Note: the PDK is modified. The flow below ran on IHP SG13G2 with a modified .lib file, in which the cells' delays, pin capacitances and power were randomly rescaled. The results are therefore not those of the original IHP SG13G2. The other PDK files (.lef, .gds, wire RC) are unchanged.

[src/rtl/pc_fetch_unit_if.sv]
// Instruction-memory fetch channel: the fetch unit drives req/addr,
// memory answers with ack/rdata.
interface pc_fetch_unit_if;
  logic        imem_req;
  logic [31:0] imem_addr;
  logic        imem_ack;
  logic [31:0] imem_rdata;

  modport master (
    output imem_req,
    output imem_addr,
    input  imem_ack,
    input  imem_rdata
  );

  modport slave (
    input  imem_req,
    input  imem_addr,
    output imem_ack,
    output imem_rdata
  );
endinterface

[src/rtl/pc_fetch_unit.sv]
// Architectural PC register plus a req/ack instruction fetcher feeding decode.
// An illegal next PC parks the unit in a terminal error state until reset.
module pc_fetch_unit #(
  parameter logic [31:0] RESET_PC   = 32'h0000_3000,
  parameter logic [31:0] IMEM_BASE  = 32'h0000_3000,
  parameter int unsigned IMEM_WORDS = 1024
) (
  input  logic              clk,
  input  logic              reset,
  input  logic [31:0]       npc_in,
  input  logic              advance,
  pc_fetch_unit_if.master   imem,
  output logic [31:0]       pc,
  output logic [31:0]       pc_4,
  output logic [31:0]       instr,
  output logic              instr_valid,
  output logic              addr_err,
  output logic [31:0]       fetch_cnt
);

  localparam logic [31:0] IMEM_LAST = IMEM_BASE + 32'(IMEM_WORDS) * 32'd4 - 32'd4;

  typedef enum logic [1:0] {
    S_IDLE,
    S_REQ,
    S_VALID,
    S_ERR
  } state_t;

  state_t      state;
  state_t      state_nxt;
  logic [31:0] pc_nxt;
  logic [31:0] instr_nxt;
  logic [31:0] cnt_nxt;
  logic        npc_legal;

  assign npc_legal = (npc_in[1:0] == 2'b00) &&
                     (npc_in >= IMEM_BASE)  &&
                     (npc_in <= IMEM_LAST);

  // advance only matters in S_VALID and ack only in S_REQ; elsewhere both are ignored
  always_comb begin
    state_nxt = state;
    pc_nxt    = pc;
    instr_nxt = instr;
    cnt_nxt   = fetch_cnt;
    case (state)
      S_IDLE: begin
        state_nxt = S_REQ;
      end
      S_REQ: begin
        if (imem.imem_ack) begin
          instr_nxt = imem.imem_rdata;
          state_nxt = S_VALID;
        end
      end
      S_VALID: begin
        if (advance) begin
          pc_nxt    = npc_in;
          cnt_nxt   = fetch_cnt + 32'd1;
          state_nxt = npc_legal ? S_REQ : S_ERR;
        end
      end
      S_ERR: begin
        state_nxt = S_ERR;
      end
      default: begin
        state_nxt = S_IDLE;
      end
    endcase
  end

  always_ff @(posedge clk or posedge reset) begin
    if (reset) begin
      state     <= S_IDLE;
      pc        <= RESET_PC;
      instr     <= 32'd0;
      fetch_cnt <= 32'd0;
    end else begin
      state     <= state_nxt;
      pc        <= pc_nxt;
      instr     <= instr_nxt;
      fetch_cnt <= cnt_nxt;
    end
  end

  assign imem.imem_req  = (state == S_REQ);
  assign imem.imem_addr = pc;
  assign instr_valid    = (state == S_VALID);
  assign addr_err       = (state == S_ERR);
  assign pc_4           = pc + 32'd4;

endmodule

[src/flat_wrapper.sv]
// flat-port wrapper written by rule: the top's interface ports become plain ports
module pc_fetch_unit_flat 
#(
  parameter logic [31:0] RESET_PC   = 32'h0000_3000,
  parameter logic [31:0] IMEM_BASE  = 32'h0000_3000,
  parameter int unsigned IMEM_WORDS = 1024
)
  (clk, reset, npc_in, advance, pc, pc_4, instr, instr_valid, addr_err, fetch_cnt, imem_imem_req, imem_imem_addr, imem_imem_ack, imem_imem_rdata);
  pc_fetch_unit_if imem_i ();
  input  logic clk;
  input  logic reset;
  input  logic [31:0] npc_in;
  input  logic advance;
  output logic [31:0] pc;
  output logic [31:0] pc_4;
  output logic [31:0] instr;
  output logic instr_valid;
  output logic addr_err;
  output logic [31:0] fetch_cnt;
  output wire logic [$bits(imem_i.imem_req)-1:0] imem_imem_req;
  output wire logic [$bits(imem_i.imem_addr)-1:0] imem_imem_addr;
  input wire logic [$bits(imem_i.imem_ack)-1:0] imem_imem_ack;
  input wire logic [$bits(imem_i.imem_rdata)-1:0] imem_imem_rdata;
  assign imem_imem_req = imem_i.imem_req;
  assign imem_imem_addr = imem_i.imem_addr;
  assign imem_i.imem_ack = imem_imem_ack;
  assign imem_i.imem_rdata = imem_imem_rdata;
  pc_fetch_unit #(.RESET_PC(RESET_PC), .IMEM_BASE(IMEM_BASE), .IMEM_WORDS(IMEM_WORDS)) u_core (.clk(clk), .reset(reset), .npc_in(npc_in), .advance(advance), .imem(imem_i), .pc(pc), .pc_4(pc_4), .instr(instr), .instr_valid(instr_valid), .addr_err(addr_err), .fetch_cnt(fetch_cnt));
endmodule
[config.mk]
export PLATFORM = ihp-sg13g2
export DESIGN_NAME = pc_fetch_unit_flat
export DESIGN_NICKNAME = d
export VERILOG_FILES = /design/src/rtl/pc_fetch_unit_if.sv /design/src/rtl/pc_fetch_unit.sv /design/src/flat_wrapper.sv
export SDC_FILE = /design/constraint.sdc
export NUM_CORES = 1
export LEC_CHECK = 0
export ABC_AREA = 1
export BUFFER_PORTS_ARGS = -buffer_cell sg13g2_buf_4
export CAP_MARGIN = 10
export CELL_PAD_IN_SITES_DETAIL_PLACEMENT = 0
export CELL_PAD_IN_SITES_GLOBAL_PLACEMENT = 2
export CORE_ASPECT_RATIO = 2
export CORE_MARGIN = 22
export CORE_UTILIZATION = 28
export DETAILED_ROUTE_END_ITERATION = 10
export LIB_FILES = /design/modified/sg13g2_stdcell_typ_1p20V_25C.lib
export PLACE_DENSITY_LB_ADDON = 0.1
export SLEW_MARGIN = 40
export SYNTH_ARGS = -nofsm -noshare
export SYNTH_HDL_FRONTEND = slang
export SYNTH_SLANG_ARGS = --single-unit
[constraint.sdc]
create_clock -name clk -period 2.1 [get_ports clk]
set_input_delay 0.105 -clock clk [delete_from_list [all_inputs] [get_ports clk]]
set_output_delay 0.105 -clock clk [all_outputs]
set_load 0.02 [all_outputs]
[ihp-sg13g2_excerpts/config.mk]
# Some lines of ihp-sg13g2/config.mk
# The design's config.mk overrides what is set with ?=.
export DONT_USE_CELLS += \
sg13g2_lgcp_1 \
sg13g2_sighold \
sg13g2_slgcp_1 \
sg13g2_dfrbp_2
export IO_PLACER_V ?= Metal2
export IO_PLACER_H ?= Metal3
export CORE_MARGIN ?= 17.5
export PLACE_DENSITY ?= 0.65
export MIN_ROUTING_LAYER    ?= Metal2
export MAX_ROUTING_LAYER    ?= Metal5
[ihp-sg13g2_excerpts/tech.lef]
# Some lines of ihp-sg13g2/lef/sg13g2_tech.lef
LAYER Metal2
  TYPE ROUTING ;
  DIRECTION VERTICAL ;
  PITCH 0.48 ;
  WIDTH 0.20 ;
END Metal2
LAYER Metal3
  TYPE ROUTING ;
  DIRECTION HORIZONTAL ;
  PITCH 0.42 ;
  WIDTH 0.20 ;
END Metal3
LAYER Metal4
  TYPE ROUTING ;
  DIRECTION VERTICAL ;
  PITCH 0.48 ;
  WIDTH 0.20 ;
END Metal4
LAYER Metal5
  TYPE ROUTING ;
  DIRECTION HORIZONTAL ;
  PITCH 0.42 ;
  WIDTH 0.20 ;
END Metal5
# Some lines of ihp-sg13g2/lef/sg13g2_stdcell.lef
SITE CoreSite
  CLASS CORE ;
  SIZE 0.48 BY 3.78 ;
END CoreSite
[ihp-sg13g2_excerpts/setRC.tcl]
# Some lines of ihp-sg13g2/setRC.tcl
# kohm/um and pF/um, for estimates until the routed wires are extracted.
set_layer_rc -layer Metal2 -resistance 2.53519E-03 -capacitance 1.69121E-04
set_layer_rc -layer Metal3 -resistance 1.54329E-03 -capacitance 1.82832E-04
set_layer_rc -layer Metal4 -resistance 6.31424E-04 -capacitance 1.66454E-04
set_layer_rc -layer Metal5 -resistance 6.84051E-04 -capacitance 8.57431E-05
set_wire_rc -signal -resistance 2.07259E-03 -capacitance 1.73072E-04
set_wire_rc -clock -resistance 2.48603E-03 -capacitance 1.44812E-04
[ihp-sg13g2_excerpts/modified/cells.lib]
/* modified .lib (not the original values) */
/* Excerpt of the modified library that the flow read. It holds, for a selection of cell families,
   the type with the most instances after synthesis of run 1. It also covers part of the worst setup
   path after synthesis of run 1. Delay tables are given for some arcs of that path, cut to the rows
   and columns near its slews and loads. The other tables are samples, cut to their first index
   points. Other cells, attributes and tables are omitted. */
/* /design/modified/sg13g2_stdcell_typ_1p20V_25C.lib (modified) */
library (sg13g2_stdcell_typ_1p20V_25C) {
  delay_model : table_lookup;
  capacitive_load_unit (1,pf);
  leakage_power_unit : "1pW";
  time_unit : "1ns";
  voltage_unit : "1V";
  input_threshold_pct_fall : 50;
  input_threshold_pct_rise : 50;
  nom_voltage : 1.2;
  output_threshold_pct_fall : 50;
  output_threshold_pct_rise : 50;
  slew_lower_threshold_pct_fall : 20;
  slew_lower_threshold_pct_rise : 20;
  slew_upper_threshold_pct_fall : 80;
  slew_upper_threshold_pct_rise : 80;
  power_lut_template (POWER_7x7ds1) {
    variable_1 : input_transition_time;
    variable_2 : total_output_net_capacitance;
  }
  lu_table_template (TIMING_DELAY_7x7ds1) {
    variable_1 : input_net_transition;
    variable_2 : total_output_net_capacitance;
  }
  power_lut_template (passive_POWER_7x1ds1) {
    variable_1 : input_transition_time;
  }
  cell (sg13g2_a21oi_1) {
    area : 9.072;
    cell_leakage_power : 241.546;
    pin (Y) {
      direction : "output";
      function : "!((A1*A2)+B1)";
      timing () {
        related_pin : "A1";
        timing_sense : negative_unate;
        timing_type : combinational;
        cell_rise (TIMING_DELAY_7x7ds1) {
          index_1 ("0.0186, 0.0966");
          index_2 ("0.001, 0.0234");
          values ( \
            "0.0384664, 0.146536", \
            "0.0595712, 0.173153" \
          );
        }
      }
    }
    pin (A1) {
      direction : "input";
      capacitance : 0.00337559;
    }
    pin (A2) {
      direction : "input";
      capacitance : 0.00341543;
    }
    pin (B1) {
      direction : "input";
      capacitance : 0.00322368;
    }
  }
  cell (sg13g2_and2_1) {
    area : 9.072;
    cell_leakage_power : 253.202;
    pin (X) {
      direction : "output";
      function : "(A*B)";
      timing () {
        related_pin : "A";
        timing_sense : positive_unate;
        timing_type : combinational;
        cell_rise (TIMING_DELAY_7x7ds1) {
          index_1 ("0.0186, 0.0966, 0.174");
          index_2 ("0.001, 0.0234");
          values ( \
            "0.0411044, 0.0837508", \
            "0.0610621, 0.104312", \
            "0.0741588, 0.117921" \
          );
        }
      }
    }
    pin (A) {
      direction : "input";
      capacitance : 0.00320363;
    }
    pin (B) {
      direction : "input";
      capacitance : 0.00319551;
    }
  }
  cell (sg13g2_buf_1) {
    area : 7.2576;
    cell_leakage_power : 108.111;
    pin (X) {
      direction : "output";
      function : "A";
      timing () {
        related_pin : "A";
        timing_sense : positive_unate;
        timing_type : combinational;
        cell_rise (TIMING_DELAY_7x7ds1) {
          index_1 ("0.0186, 0.0966, 0.174");
          index_2 ("0.001, 0.0234");
          values ( \
            "0.0308146, 0.0714953", \
            "0.0514441, 0.0925214", \
            "0.0643486, 0.105883" \
          );
        }
      }
    }
    pin (A) {
      direction : "input";
      capacitance : 0.0028066;
    }
  }
  cell (sg13g2_dfrbpq_1) {
    area : 48.9888;
    cell_leakage_power : 587.093;
    pin (Q) {
      direction : "output";
      function : "IQ";
      timing () {
        related_pin : "CLK";
        timing_sense : non_unate;
        timing_type : rising_edge;
        cell_rise (TIMING_DELAY_7x7ds1) {
          index_1 ("0.0186, 0.0966, 0.174");
          index_2 ("0.0234, 0.039");
          values ( \
            "0.155089, 0.18541", \
            "0.181791, 0.212194", \
            "0.199675, 0.23007" \
          );
        }
      }
    }
    pin (CLK) {
      direction : "input";
      capacitance : 0.00368367;
      internal_power () {
        rise_power (passive_POWER_7x1ds1) {
          index_1 ("0.0186, 0.0966, 0.174");
          values ( \
            "0.0131457, 0.012686, 0.0127174" \
          );
        }
      }
    }
    pin (D) {
      direction : "input";
      capacitance : 0.00188809;
    }
    pin (RESET_B) {
      direction : "input";
      capacitance : 0.00676526;
    }
    ff (IQ,IQN) {
      clear : "RESET_B'";
      clocked_on : "CLK";
      next_state : "D";
    }
  }
  cell (sg13g2_inv_1) {
    area : 5.4432;
    cell_leakage_power : 66.7834;
    pin (Y) {
      direction : "output";
      function : "!(A)";
      timing () {
        related_pin : "A";
        timing_sense : negative_unate;
        timing_type : combinational;
        cell_rise (TIMING_DELAY_7x7ds1) {
          index_1 ("0.0186, 0.0966");
          index_2 ("0.001, 0.0234, 0.039");
          values ( \
            "0.0168631, 0.0696155, 0.105072", \
            "0.0326634, 0.104451, 0.14132" \
          );
        }
      }
    }
    pin (A) {
      direction : "input";
      capacitance : 0.00263805;
    }
  }
  cell (sg13g2_mux2_1) {
    area : 18.144;
    cell_leakage_power : 236.485;
    pin (X) {
      direction : "output";
      function : "(!S*A0)+(S*A1)";
      timing () {
        related_pin : "A0";
        timing_sense : positive_unate;
        timing_type : combinational;
        cell_rise (TIMING_DELAY_7x7ds1) {
          index_1 ("0.0186, 0.0966");
          index_2 ("0.001, 0.0234, 0.039");
          values ( \
            "0.0692086, 0.131073, 0.169959", \
            "0.100319, 0.162475, 0.201445" \
          );
        }
      }
      internal_power () {
        related_pin : "S";
        rise_power (POWER_7x7ds1) {
          index_1 ("0.0186, 0.0966");
          index_2 ("0.001, 0.0234");
          values ( \
            "0.00907677, 0.00945737", \
            "0.00898543, 0.00934673" \
          );
        }
      }
    }
    pin (A0) {
      direction : "input";
      capacitance : 0.00261372;
    }
    pin (A1) {
      direction : "input";
      capacitance : 0.00271153;
    }
    pin (S) {
      direction : "input";
      capacitance : 0.00474729;
    }
  }
  cell (sg13g2_nand2_1) {
    area : 7.2576;
    cell_leakage_power : 141.367;
    pin (Y) {
      direction : "output";
      function : "!(A*B)";
    }
    pin (A) {
      direction : "input";
      capacitance : 0.0034054;
    }
    pin (B) {
      direction : "input";
      capacitance : 0.00351418;
    }
  }
  cell (sg13g2_nand2_2) {
    area : 10.8864;
    pin (Y) {
      direction : "output";
      function : "!(A*B)";
      timing () {
        related_pin : "B";
        timing_sense : negative_unate;
        timing_type : combinational;
        cell_fall (TIMING_DELAY_7x7ds1) {
          index_1 ("0.0966, 0.174");
          index_2 ("0.001, 0.0468");
          values ( \
            "0.0390017, 0.115704", \
            "0.0480939, 0.137158" \
          );
        }
      }
    }
    pin (A) {
      direction : "input";
      capacitance : 0.00659811;
    }
    pin (B) {
      direction : "input";
      capacitance : 0.00674149;
    }
  }
  cell (sg13g2_nand4_1) {
    area : 10.8864;
    pin (Y) {
      direction : "output";
      function : "!(A*B*C*D)";
      timing () {
        related_pin : "A";
        timing_sense : negative_unate;
        timing_type : combinational;
        cell_fall (TIMING_DELAY_7x7ds1) {
          index_1 ("0.0186, 0.0966");
          index_2 ("0.001, 0.0234, 0.039");
          values ( \
            "0.0388567, 0.160623, 0.243926", \
            "0.056633, 0.183261, 0.266876" \
          );
        }
      }
    }
    pin (A) {
      direction : "input";
      capacitance : 0.00338782;
    }
    pin (B) {
      direction : "input";
      capacitance : 0.0035522;
    }
    pin (C) {
      direction : "input";
      capacitance : 0.0035743;
    }
    pin (D) {
      direction : "input";
      capacitance : 0.00353922;
    }
  }
  cell (sg13g2_nor2_1) {
    area : 7.2576;
    cell_leakage_power : 136.824;
    pin (Y) {
      direction : "output";
      function : "!(A+B)";
    }
    pin (A) {
      direction : "input";
      capacitance : 0.00386166;
    }
    pin (B) {
      direction : "input";
      capacitance : 0.00370721;
    }
  }
  cell (sg13g2_nor2b_2) {
    area : 12.7008;
    pin (Y) {
      direction : "output";
      function : "!(A+!B_N)";
      timing () {
        related_pin : "A";
        timing_sense : negative_unate;
        timing_type : combinational;
        cell_rise (TIMING_DELAY_7x7ds1) {
          index_1 ("0.0186, 0.0966, 0.174");
          index_2 ("0.001, 0.0468, 0.078");
          values ( \
            "0.0211981, 0.115173, 0.177393", \
            "0.0354007, 0.139548, 0.201864", \
            "0.0425752, 0.162717, 0.225923" \
          );
        }
      }
    }
    pin (A) {
      direction : "input";
      capacitance : 0.007203;
    }
    pin (B_N) {
      direction : "input";
      capacitance : 0.0034042;
    }
  }
  cell (sg13g2_o21ai_1) {
    area : 9.072;
    cell_leakage_power : 255.813;
    pin (Y) {
      direction : "output";
      function : "!((A1+A2)*B1)";
      timing () {
        related_pin : "A1";
        timing_sense : negative_unate;
        timing_type : combinational;
        cell_rise (TIMING_DELAY_7x7ds1) {
          index_1 ("0.0186, 0.0966");
          index_2 ("0.001, 0.0234, 0.039");
          values ( \
            "0.0561469, 0.187847, 0.278027", \
            "0.0800926, 0.215067, 0.305484" \
          );
        }
      }
    }
    pin (A1) {
      direction : "input";
      capacitance : 0.0043493;
    }
    pin (A2) {
      direction : "input";
      capacitance : 0.00430937;
    }
    pin (B1) {
      direction : "input";
      capacitance : 0.00414042;
    }
  }
  cell (sg13g2_or4_1) {
    area : 14.5152;
    cell_leakage_power : 206.021;
    pin (X) {
      direction : "output";
      function : "(A+B+C+D)";
      timing () {
        related_pin : "A";
        timing_sense : positive_unate;
        timing_type : combinational;
        cell_rise (TIMING_DELAY_7x7ds1) {
          index_1 ("0.0186, 0.0966, 0.174");
          index_2 ("0.001, 0.0234");
          values ( \
            "0.0520135, 0.105637", \
            "0.0851851, 0.138691", \
            "0.108107, 0.162564" \
          );
        }
      }
    }
    pin (A) {
      direction : "input";
      capacitance : 0.00261373;
    }
    pin (B) {
      direction : "input";
      capacitance : 0.00252212;
    }
    pin (C) {
      direction : "input";
      capacitance : 0.00248903;
    }
    pin (D) {
      direction : "input";
      capacitance : 0.00240611;
    }
  }
  cell (sg13g2_xnor2_1) {
    area : 14.5152;
    cell_leakage_power : 200.61;
    pin (Y) {
      direction : "output";
      function : "!(A^B)";
      timing () {
        related_pin : "B";
        timing_sense : non_unate;
        timing_type : combinational;
        cell_rise (TIMING_DELAY_7x7ds1) {
          index_1 ("0.0186, 0.0966");
          index_2 ("0.001, 0.0234");
          values ( \
            "0.0292268, 0.11173", \
            "0.0467722, 0.134058" \
          );
        }
      }
      internal_power () {
        related_pin : "B";
        rise_power (POWER_7x7ds1) {
          index_1 ("0.0186, 0.0966");
          index_2 ("0.001, 0.0234");
          values ( \
            "0.0126479, 0.0125953", \
            "0.0121118, 0.0123624" \
          );
        }
      }
    }
    pin (A) {
      direction : "input";
      capacitance : 0.00612775;
    }
    pin (B) {
      direction : "input";
      capacitance : 0.00554626;
    }
  }
}
The following results are with the modified .lib, not the original.
# Cells and area after synthesis of run 1, for the excerpt's cell types
# cell n area_um2
set synth_cell_usage {}
lappend synth_cell_usage {dfrbpq_1 98 4800.9}
lappend synth_cell_usage {mux2_1 45 816.5}
lappend synth_cell_usage {buf_1 43 312.1}
lappend synth_cell_usage {xnor2_1 40 580.6}
lappend synth_cell_usage {inv_1 33 179.6}
lappend synth_cell_usage {nand2_1 31 225.0}
lappend synth_cell_usage {nor2_1 28 203.2}
lappend synth_cell_usage {a21oi_1 14 127.0}
lappend synth_cell_usage {o21ai_1 12 108.9}
lappend synth_cell_usage {nand4_1 8 87.1}
lappend synth_cell_usage {nand2_2 4 43.5}
lappend synth_cell_usage {nor2b_2 3 38.1}
lappend synth_cell_usage {and2_1 3 27.2}
lappend synth_cell_usage {or4_1 1 14.5}
lappend synth_cell_usage {{types not in the excerpt (12)} 55 640.5}
lappend synth_cell_usage {total 418 8204.7}

# Worst setup path after synthesis of run 1, arc by arc
# Ideal clock, no wire load.
dict set report synth_path_start {
  path_kind {register -> output}
  launch_clock_arrival_ns 0.0000
}
# cell pins edge_in_out input_transition_ns output_load_pF arc_delay_ns out_arrival_ns
set synth_arcs {}
lappend synth_arcs {dfrbpq_1 CLK->Q rise->rise 0.0000 0.0383 0.1776 0.1776}
lappend synth_arcs {nand2_2 B->Y rise->fall 0.1139 0.0160 0.0671 0.2447}
lappend synth_arcs {nor3_2 C->Y fall->rise 0.0502 0.0159 0.0855 0.3302}
lappend synth_arcs {nand4_1 A->Y rise->fall 0.0948 0.0160 0.1409 0.4711}
lappend synth_arcs {nor3_2 C->Y fall->rise 0.1447 0.0126 0.0930 0.5641}
lappend synth_arcs {nand4_1 A->Y rise->fall 0.0898 0.0160 0.1396 0.7037}
lappend synth_arcs {nor3_2 C->Y fall->rise 0.1440 0.0123 0.0921 0.7958}
lappend synth_arcs {nand4_1 A->Y rise->fall 0.0888 0.0149 0.1333 0.9291}
lappend synth_arcs {nor3_2 C->Y fall->rise 0.1368 0.0091 0.0802 1.0093}
lappend synth_arcs {nand4_1 A->Y rise->fall 0.0754 0.0125 0.1163 1.1256}
lappend synth_arcs {nor2b_2 A->Y fall->rise 0.1204 0.0193 0.0812 1.2068}
lappend synth_arcs {nand4_1 A->Y rise->fall 0.0760 0.0055 0.0772 1.2841}
lappend synth_arcs {xnor2_1 B->Y fall->rise 0.0731 0.0200 0.1143 1.3984}
dict set report synth_path_end {
  t_arrival_ns 1.3984
  required_time_ns 1.9950
  path_slack_ns 0.5966
}

The following results are with the modified .lib, not the original.
==> out/metrics.cfg, run 1 <==
[status]
status=finished, violations left
violations=fanout limit

[global_routing]
antenna_found_initial=0
grt_max_degree=17
grt.total_usage=0.06256
gr-total-overflow=0
grt_pass1_vias=3947
grt_pass1_wl_um=31210

[logic_synthesis]
yosys_register_bits=98
synthDistinctLibCells=26
syn_area_um2=8205
ys_seq_area_frac=0.5851
ys_warn_count=1
synth_fp_nets=486
avgSynthCellArea_um2=19.63
syn_inst=418

[layout]
fill_cells=1724
final_cell_mix=buf_4 (231), dfrbpq_1 (98), mux2_1 (45)
layout_commonest_cell=buf_4
area_growth_pct=50.51
diodes=0
drive_gt1_frac=0.4192
finalNetCount=724
fin_util=0.4287
design_area_um2=12350
stdcell_count=668

[setup_path]
end_kind=primary output
arrival_ns=1.73
cp_max_fo=5
cp.required_ns=2.00
startpoint_type=flop
worstSetupPathType=flop to primary output

[clocking]
numCtsBuffers=17
clk_pin_slew_worst_paths_ns=0.02
cts-root-buf=buf_8
htreeDepth=4
clkLatencyLatePin_ns=0.19
cts_sinks=98
cts_tree=done
postCtsHoldBufs=0
clockBufferDepth=2

[sta]
rsz0062_at_grt=false
fanout_violations=1
skew_ns=0.003799
fin_tns_setup_ns=0
finalHoldViolCount=0
setup_slack_ns=0.2623
fin_crit_sh=0.8751
worstMarginPinSlew_ns=0.2354
fmax_ghz=0.5442
slew_violations=0
min_period_ns=1.838
setup_viol=0
max_slew_margin=0.9061

[floorplan]
io_pins=231
rows=63
die_x_um=165.0
dieArea_um2=47220
coreArea_um2=28810
die_y_um=286.1
taps=0
initial_core_util=0.2848

[hold_path]
hold_class=primary input to flop

[placement]
place.gp.congestion=0.5492
dp_hpwl_um=18510
placed_area_um2=11430
place_ws_ns=0.2208
io_buffers=230
placedCellCount=633

[job]
drv_cap=0

[power]
p_per_area_nw_per_um2=562.7
p_leak_uw=1.357
ir_worst_vdd_mv=13.35

[route]
viasPerCell=5.208
first_pass_iters=4
drt_iter0_drc=94
vias=3479
drtAntennaViolNets=0
routedWlPerCell_um=32.49
wl_um=21700
drc_errors=0

[layer usage]
| layer | vias to the layer above | global-route usage | routed length [µm] |
|---|---|---|---|
| Metal2 | 1570 | 0.1443 | 10560 |
| Metal3 | 6 | 0.1090 | 11130 |
| Metal1 | 1903 | - | - |
| Metal4 | 0 | 0 | 13 |
| Metal5 | - | 0 | 0 |
[stage by stage]
stage,hold slack (ns),total power [µW]
CTS,0.01409,7012
detailed placement,0.1895,4244
finish,0.03457,6949
global placement,0.1860,4243
global route,0.006218,7127
floorplan,0.1689,3613
[synth_stat cells, drive strengths merged]
cell | number | share of area
a21oi | 14 | 0.015
and2 | 3 | 0.0033
and3 | 1 | 0.0015
buf | 43 | 0.038
dfrbpq | 98 | 0.59
inv | 35 | 0.024
mux2 | 46 | 0.10
nand2 | 35 | 0.033
nand2b | 1 | 0.0018
nand3 | 10 | 0.011
nand3b | 1 | 0.0015
nand4 | 8 | 0.011
nor2 | 30 | 0.027
nor2b | 13 | 0.016
nor3 | 8 | 0.012
nor4 | 4 | 0.0053
o21ai | 12 | 0.013
or4 | 1 | 0.0018
xnor2 | 40 | 0.071
xor2 | 15 | 0.027
[logic make-up after synthesis]
logic type	Yosys count	share of synthesized area
AND/OR/NAND/NOR	115	0.1252
flip-flops	98	0.5851
buffers and inverters	78	0.06170
XOR/XNOR	55	0.09730
multiplexers	46	0.1019
AO/OA/AOI/OAI	26	0.02875
[flip-flops by register name, indices dropped and copies added, names as in the netlist]
signal,cells
u_core.fetch_cnt,32
u_core.imem.imem_addr,32
u_core.instr,32
u_core.state,2
[cell type report]
class | count | area [µm²] | area share
Inverter | 35 | 194.1 | 0.01572
Timing Repair Buffer | 262 | 3580 | 0.2899
Multi-Input combinational cell | 242 | 2898 | 0.2346
Clock buffer | 31 | 876.4 | 0.07097
Sequential cell | 98 | 4801 | 0.3888
[report_power, final]
part / total, µW / internal (µW) / switching, µW
Clock: 2730 / 2040 / 691
Sequential: 3250 / 3150 / 102
Combinational: 964 / 607 / 357
[worst max-delay path: stages, from the launching register on]
cell and delay, ns:
dfrbpq_1 0.17, nand2_2 0.07, nor3_2 0.11, nand4_1 0.08
buf_2 0.06, nor3_2 0.09, nand4_1 0.17, nor3_2 0.11
nand4_1 0.08, buf_4 0.06, nor3_2 0.06, nand4_1 0.13
nor2b_2 0.09, nand4_1 0.11, xnor2_1 0.07, buf_4 0.07
[what timing repair did]
action                     in CTS  in global routing
setup buffers                   0                  4
resized for setup               0                  0
setup endpoints to repair       0                  7
[path summary, 6_finish.rpt]
kind / from / to / slack, ns / cells past startpoint
max in group asynchronous: reset / u_core.instr[31] / 1.33 / 5
worst min register to register: u_core.fetch_cnt[31] / u_core.fetch_cnt[31] / 0.19 / 1
worst max-delay path: u_core.imem.imem_addr[3] / pc_4[31] / 0.26 / 15
worst max register to register: u_core.fetch_cnt[1] / u_core.fetch_cnt[31] / 0.51 / 22
min in group asynchronous: reset / u_core.imem.imem_addr[21] / 0.24 / 2
worst min-delay path: npc_in[13] / u_core.imem.imem_addr[13] / 0.03 / 2
No activity file was read; power rests on OpenSTA's default activity.
==> run 2: changes to the inputs <==
--- a/config.mk
+++ b/config.mk
@@ -10,7 +10,6 @@
 export CAP_MARGIN = 10
 export CELL_PAD_IN_SITES_DETAIL_PLACEMENT = 0
 export CELL_PAD_IN_SITES_GLOBAL_PLACEMENT = 2
-export CORE_ASPECT_RATIO = 2
 export CORE_MARGIN = 22
 export CORE_UTILIZATION = 28
 export DETAILED_ROUTE_END_ITERATION = 10
The following results are with the modified .lib, not the original.
==> out/metrics.cfg, run 2 (synthesized netlist as in run 1, its figures left out) <==
[clocking]
clkLatencyLatePin_ns=0.20  ; about the same
htreeDepth=4  ; unchanged
cts_tree=done
cts-root-buf=buf_8
clockBufferDepth=2  ; unchanged
numCtsBuffers=17  ; unchanged
clk_pin_slew_worst_paths_ns=0.02  ; about the same
cts_sinks=98  ; unchanged
postCtsHoldBufs=0  ; unchanged

[floorplan]
taps=0  ; unchanged
io_pins=231  ; unchanged
die_y_um=215.2  ; -25%
rows=45  ; -29%
coreArea_um2=29070  ; +0.91%
initial_core_util=0.2823  ; -0.002560
dieArea_um2=46300  ; -1.9%
die_x_um=215.2  ; +30%

[route]
wl_metal4_um=15  ; +15%
vias=3536  ; +1.6%
drt_iter0_drc=88  ; -6.4%
routedWlPerCell_um=32.56  ; +0.23%
first_pass_iters=4  ; unchanged
viasPerCell=5.293  ; +1.6%
top_layer_used=Metal4
drc_errors=0  ; unchanged
wl_metal3_um=9791  ; -12%
wl_um=21750  ; +0.23%
metal2_length_um=11940  ; +13%
drtAntennaViolNets=0  ; unchanged

[setup_path]
end_kind=primary output
critPathSlowestCell=nand4_1
worstSetupPathType=flop to primary output
crit_family=simple AND/OR/NAND/NOR gates
cp_cell_sequence=nand2_2 > nor3_2 > nand4_1 > nor3_2 > nand4_1 > nor3_2 > nand4_1 > buf_2 > nor3_2 > nand4_1 > nor2b_2 > nand4_1 > xnor2_1 > buf_4
startpoint_type=flop
arrival_ns=1.79  ; +0.06 ns
cp.required_ns=2.00  ; about the same
critPathMaxStageDelay_ns=0.18  ; about the same
worst_path_most_repeated_cell=nand4_1
cp_max_fo=5  ; unchanged
path_buf_inv=2  ; -1

[sta]
fin_crit_sh=0.9032  ; +0.02813
setup_viol=0  ; unchanged
fanout_violations=1  ; unchanged
slew_violations=0  ; unchanged
fin_tns_setup_ns=0  ; unchanged
finalHoldViolCount=0  ; unchanged
worstMarginPinSlew_ns=0.1820  ; -0.05341 ns
rsz0062_at_grt=false
max_slew_margin=0.9274  ; +0.02130
min_period_ns=1.897  ; +0.05908 ns
fmax_ghz=0.5272  ; -3.1%
skew_ns=0.005711  ; +0.001913 ns

[power]
p_per_area_nw_per_um2=563.5  ; +0.13%
ir_worst_vdd_mv=4.462  ; -67%
p_leak_uw=1.377  ; +1.4%

[layout]
diodes=0  ; unchanged
finalNetCount=724  ; unchanged
final_cell_mix=buf_4 (230), dfrbpq_1 (98), mux2_1 (45)
area_growth_pct=50.42  ; about the same
layout_commonest_cell=buf_4
drive_gt1_frac=0.4177  ; -0.001497
design_area_um2=12340  ; about the same
fin_util=0.4246  ; -0.004103

[job]
drv_cap=0  ; unchanged

[global_routing]
gr-total-overflow=0  ; unchanged
grt_max_degree=17  ; unchanged
grt_pass1_vias=3966  ; +0.48%
grt.total_usage=0.06342  ; +0.0008604
grt_pass1_wl_um=31330  ; +0.37%
antenna_found_initial=0  ; unchanged

[hold_path]
hold_class=primary input to flop

[placement]
place.gp.congestion=0.5548  ; +1.0%
placed_area_um2=11450  ; +0.13%
dp_hpwl_um=18410  ; -0.52%
io_buffers=230  ; unchanged

[status]
status=finished, violations left
violations=fanout limit

## run 2: cell types whose count changed in the layout (fill, tap and decap cells not counted)
cell,previous run,this run
buf_4,231,230
buf_1,30,31
## run 2: worst paths after layout
path | from | end | slack [ns] | depth (start not counted)
hold reg to reg | u_core.fetch_cnt[31] | u_core.fetch_cnt[31] | 0.19 | 1
max in group asynchronous | reset | u_core.fetch_cnt[14] | 1.46 | 5
setup / recovery | u_core.imem.imem_addr[2] | pc_4[30] | 0.20 | 14
setup reg to reg | u_core.fetch_cnt[1] | u_core.fetch_cnt[31] | 0.50 | 22
min in group asynchronous | reset | u_core.instr[0] | 0.14 | 2
hold / removal | npc_in[13] | u_core.imem.imem_addr[13] | 0.03 | 2
## run 2: layout make-up
class	count	area [µm²]
fillers	1758	16730
flip-flops and latches	98	4801
repair buffers	262	3573
multi-input cells	242	2898
clock buffers	31	876.4
inverters	35	194.1
## run 2: metal layers
| layer | vias to the layer above | global-route usage |
|---|---|---|
| Metal1 | 1900 | - |
| Metal2 | 1630 | 0.1605 |
| Metal3 | 6 | 0.1000 |
| Metal4 | 0 | 0 |
| Metal5 | - | 0 |
## run 2: where the power goes
group | switching (µW) | internal, µW
clock network | 700 | 2040
registers | 103 | 3150
logic | 351 | 607
## run 2: what timing repair did
item	CTS	global route
endpoints found under the setup margin	0	3
hold endpoints to repair	0	0
gates resized for setup	0	0
setup buffers	0	2
## run 2: per-stage QoR
stage / hold WS, ns / power, µW / cells / setup WS [ns]
after floorplan: 0.1689 / 3613 / 418 / 0.1114
after global placement: 0.1864 / 4246 / 635 / 0.3866
after detailed placement: 0.1864 / 4244 / 635 / 0.2955
after CTS: 0.01188 / 7026 / 666 / 0.07805
after global routing: 0.01201 / 7148 / 668 / 0.03212
final: 0.03204 / 6954 / 668 / 0.2032
## run 2: worst register-to-register path, delay by kind of cell (launching register included)
family | cells | stage delay [ns]
and+or+nand+nor | 21 | 1.32
DFF | 1 | 0.16
xor gates and xnor gates | 1 | 0.05
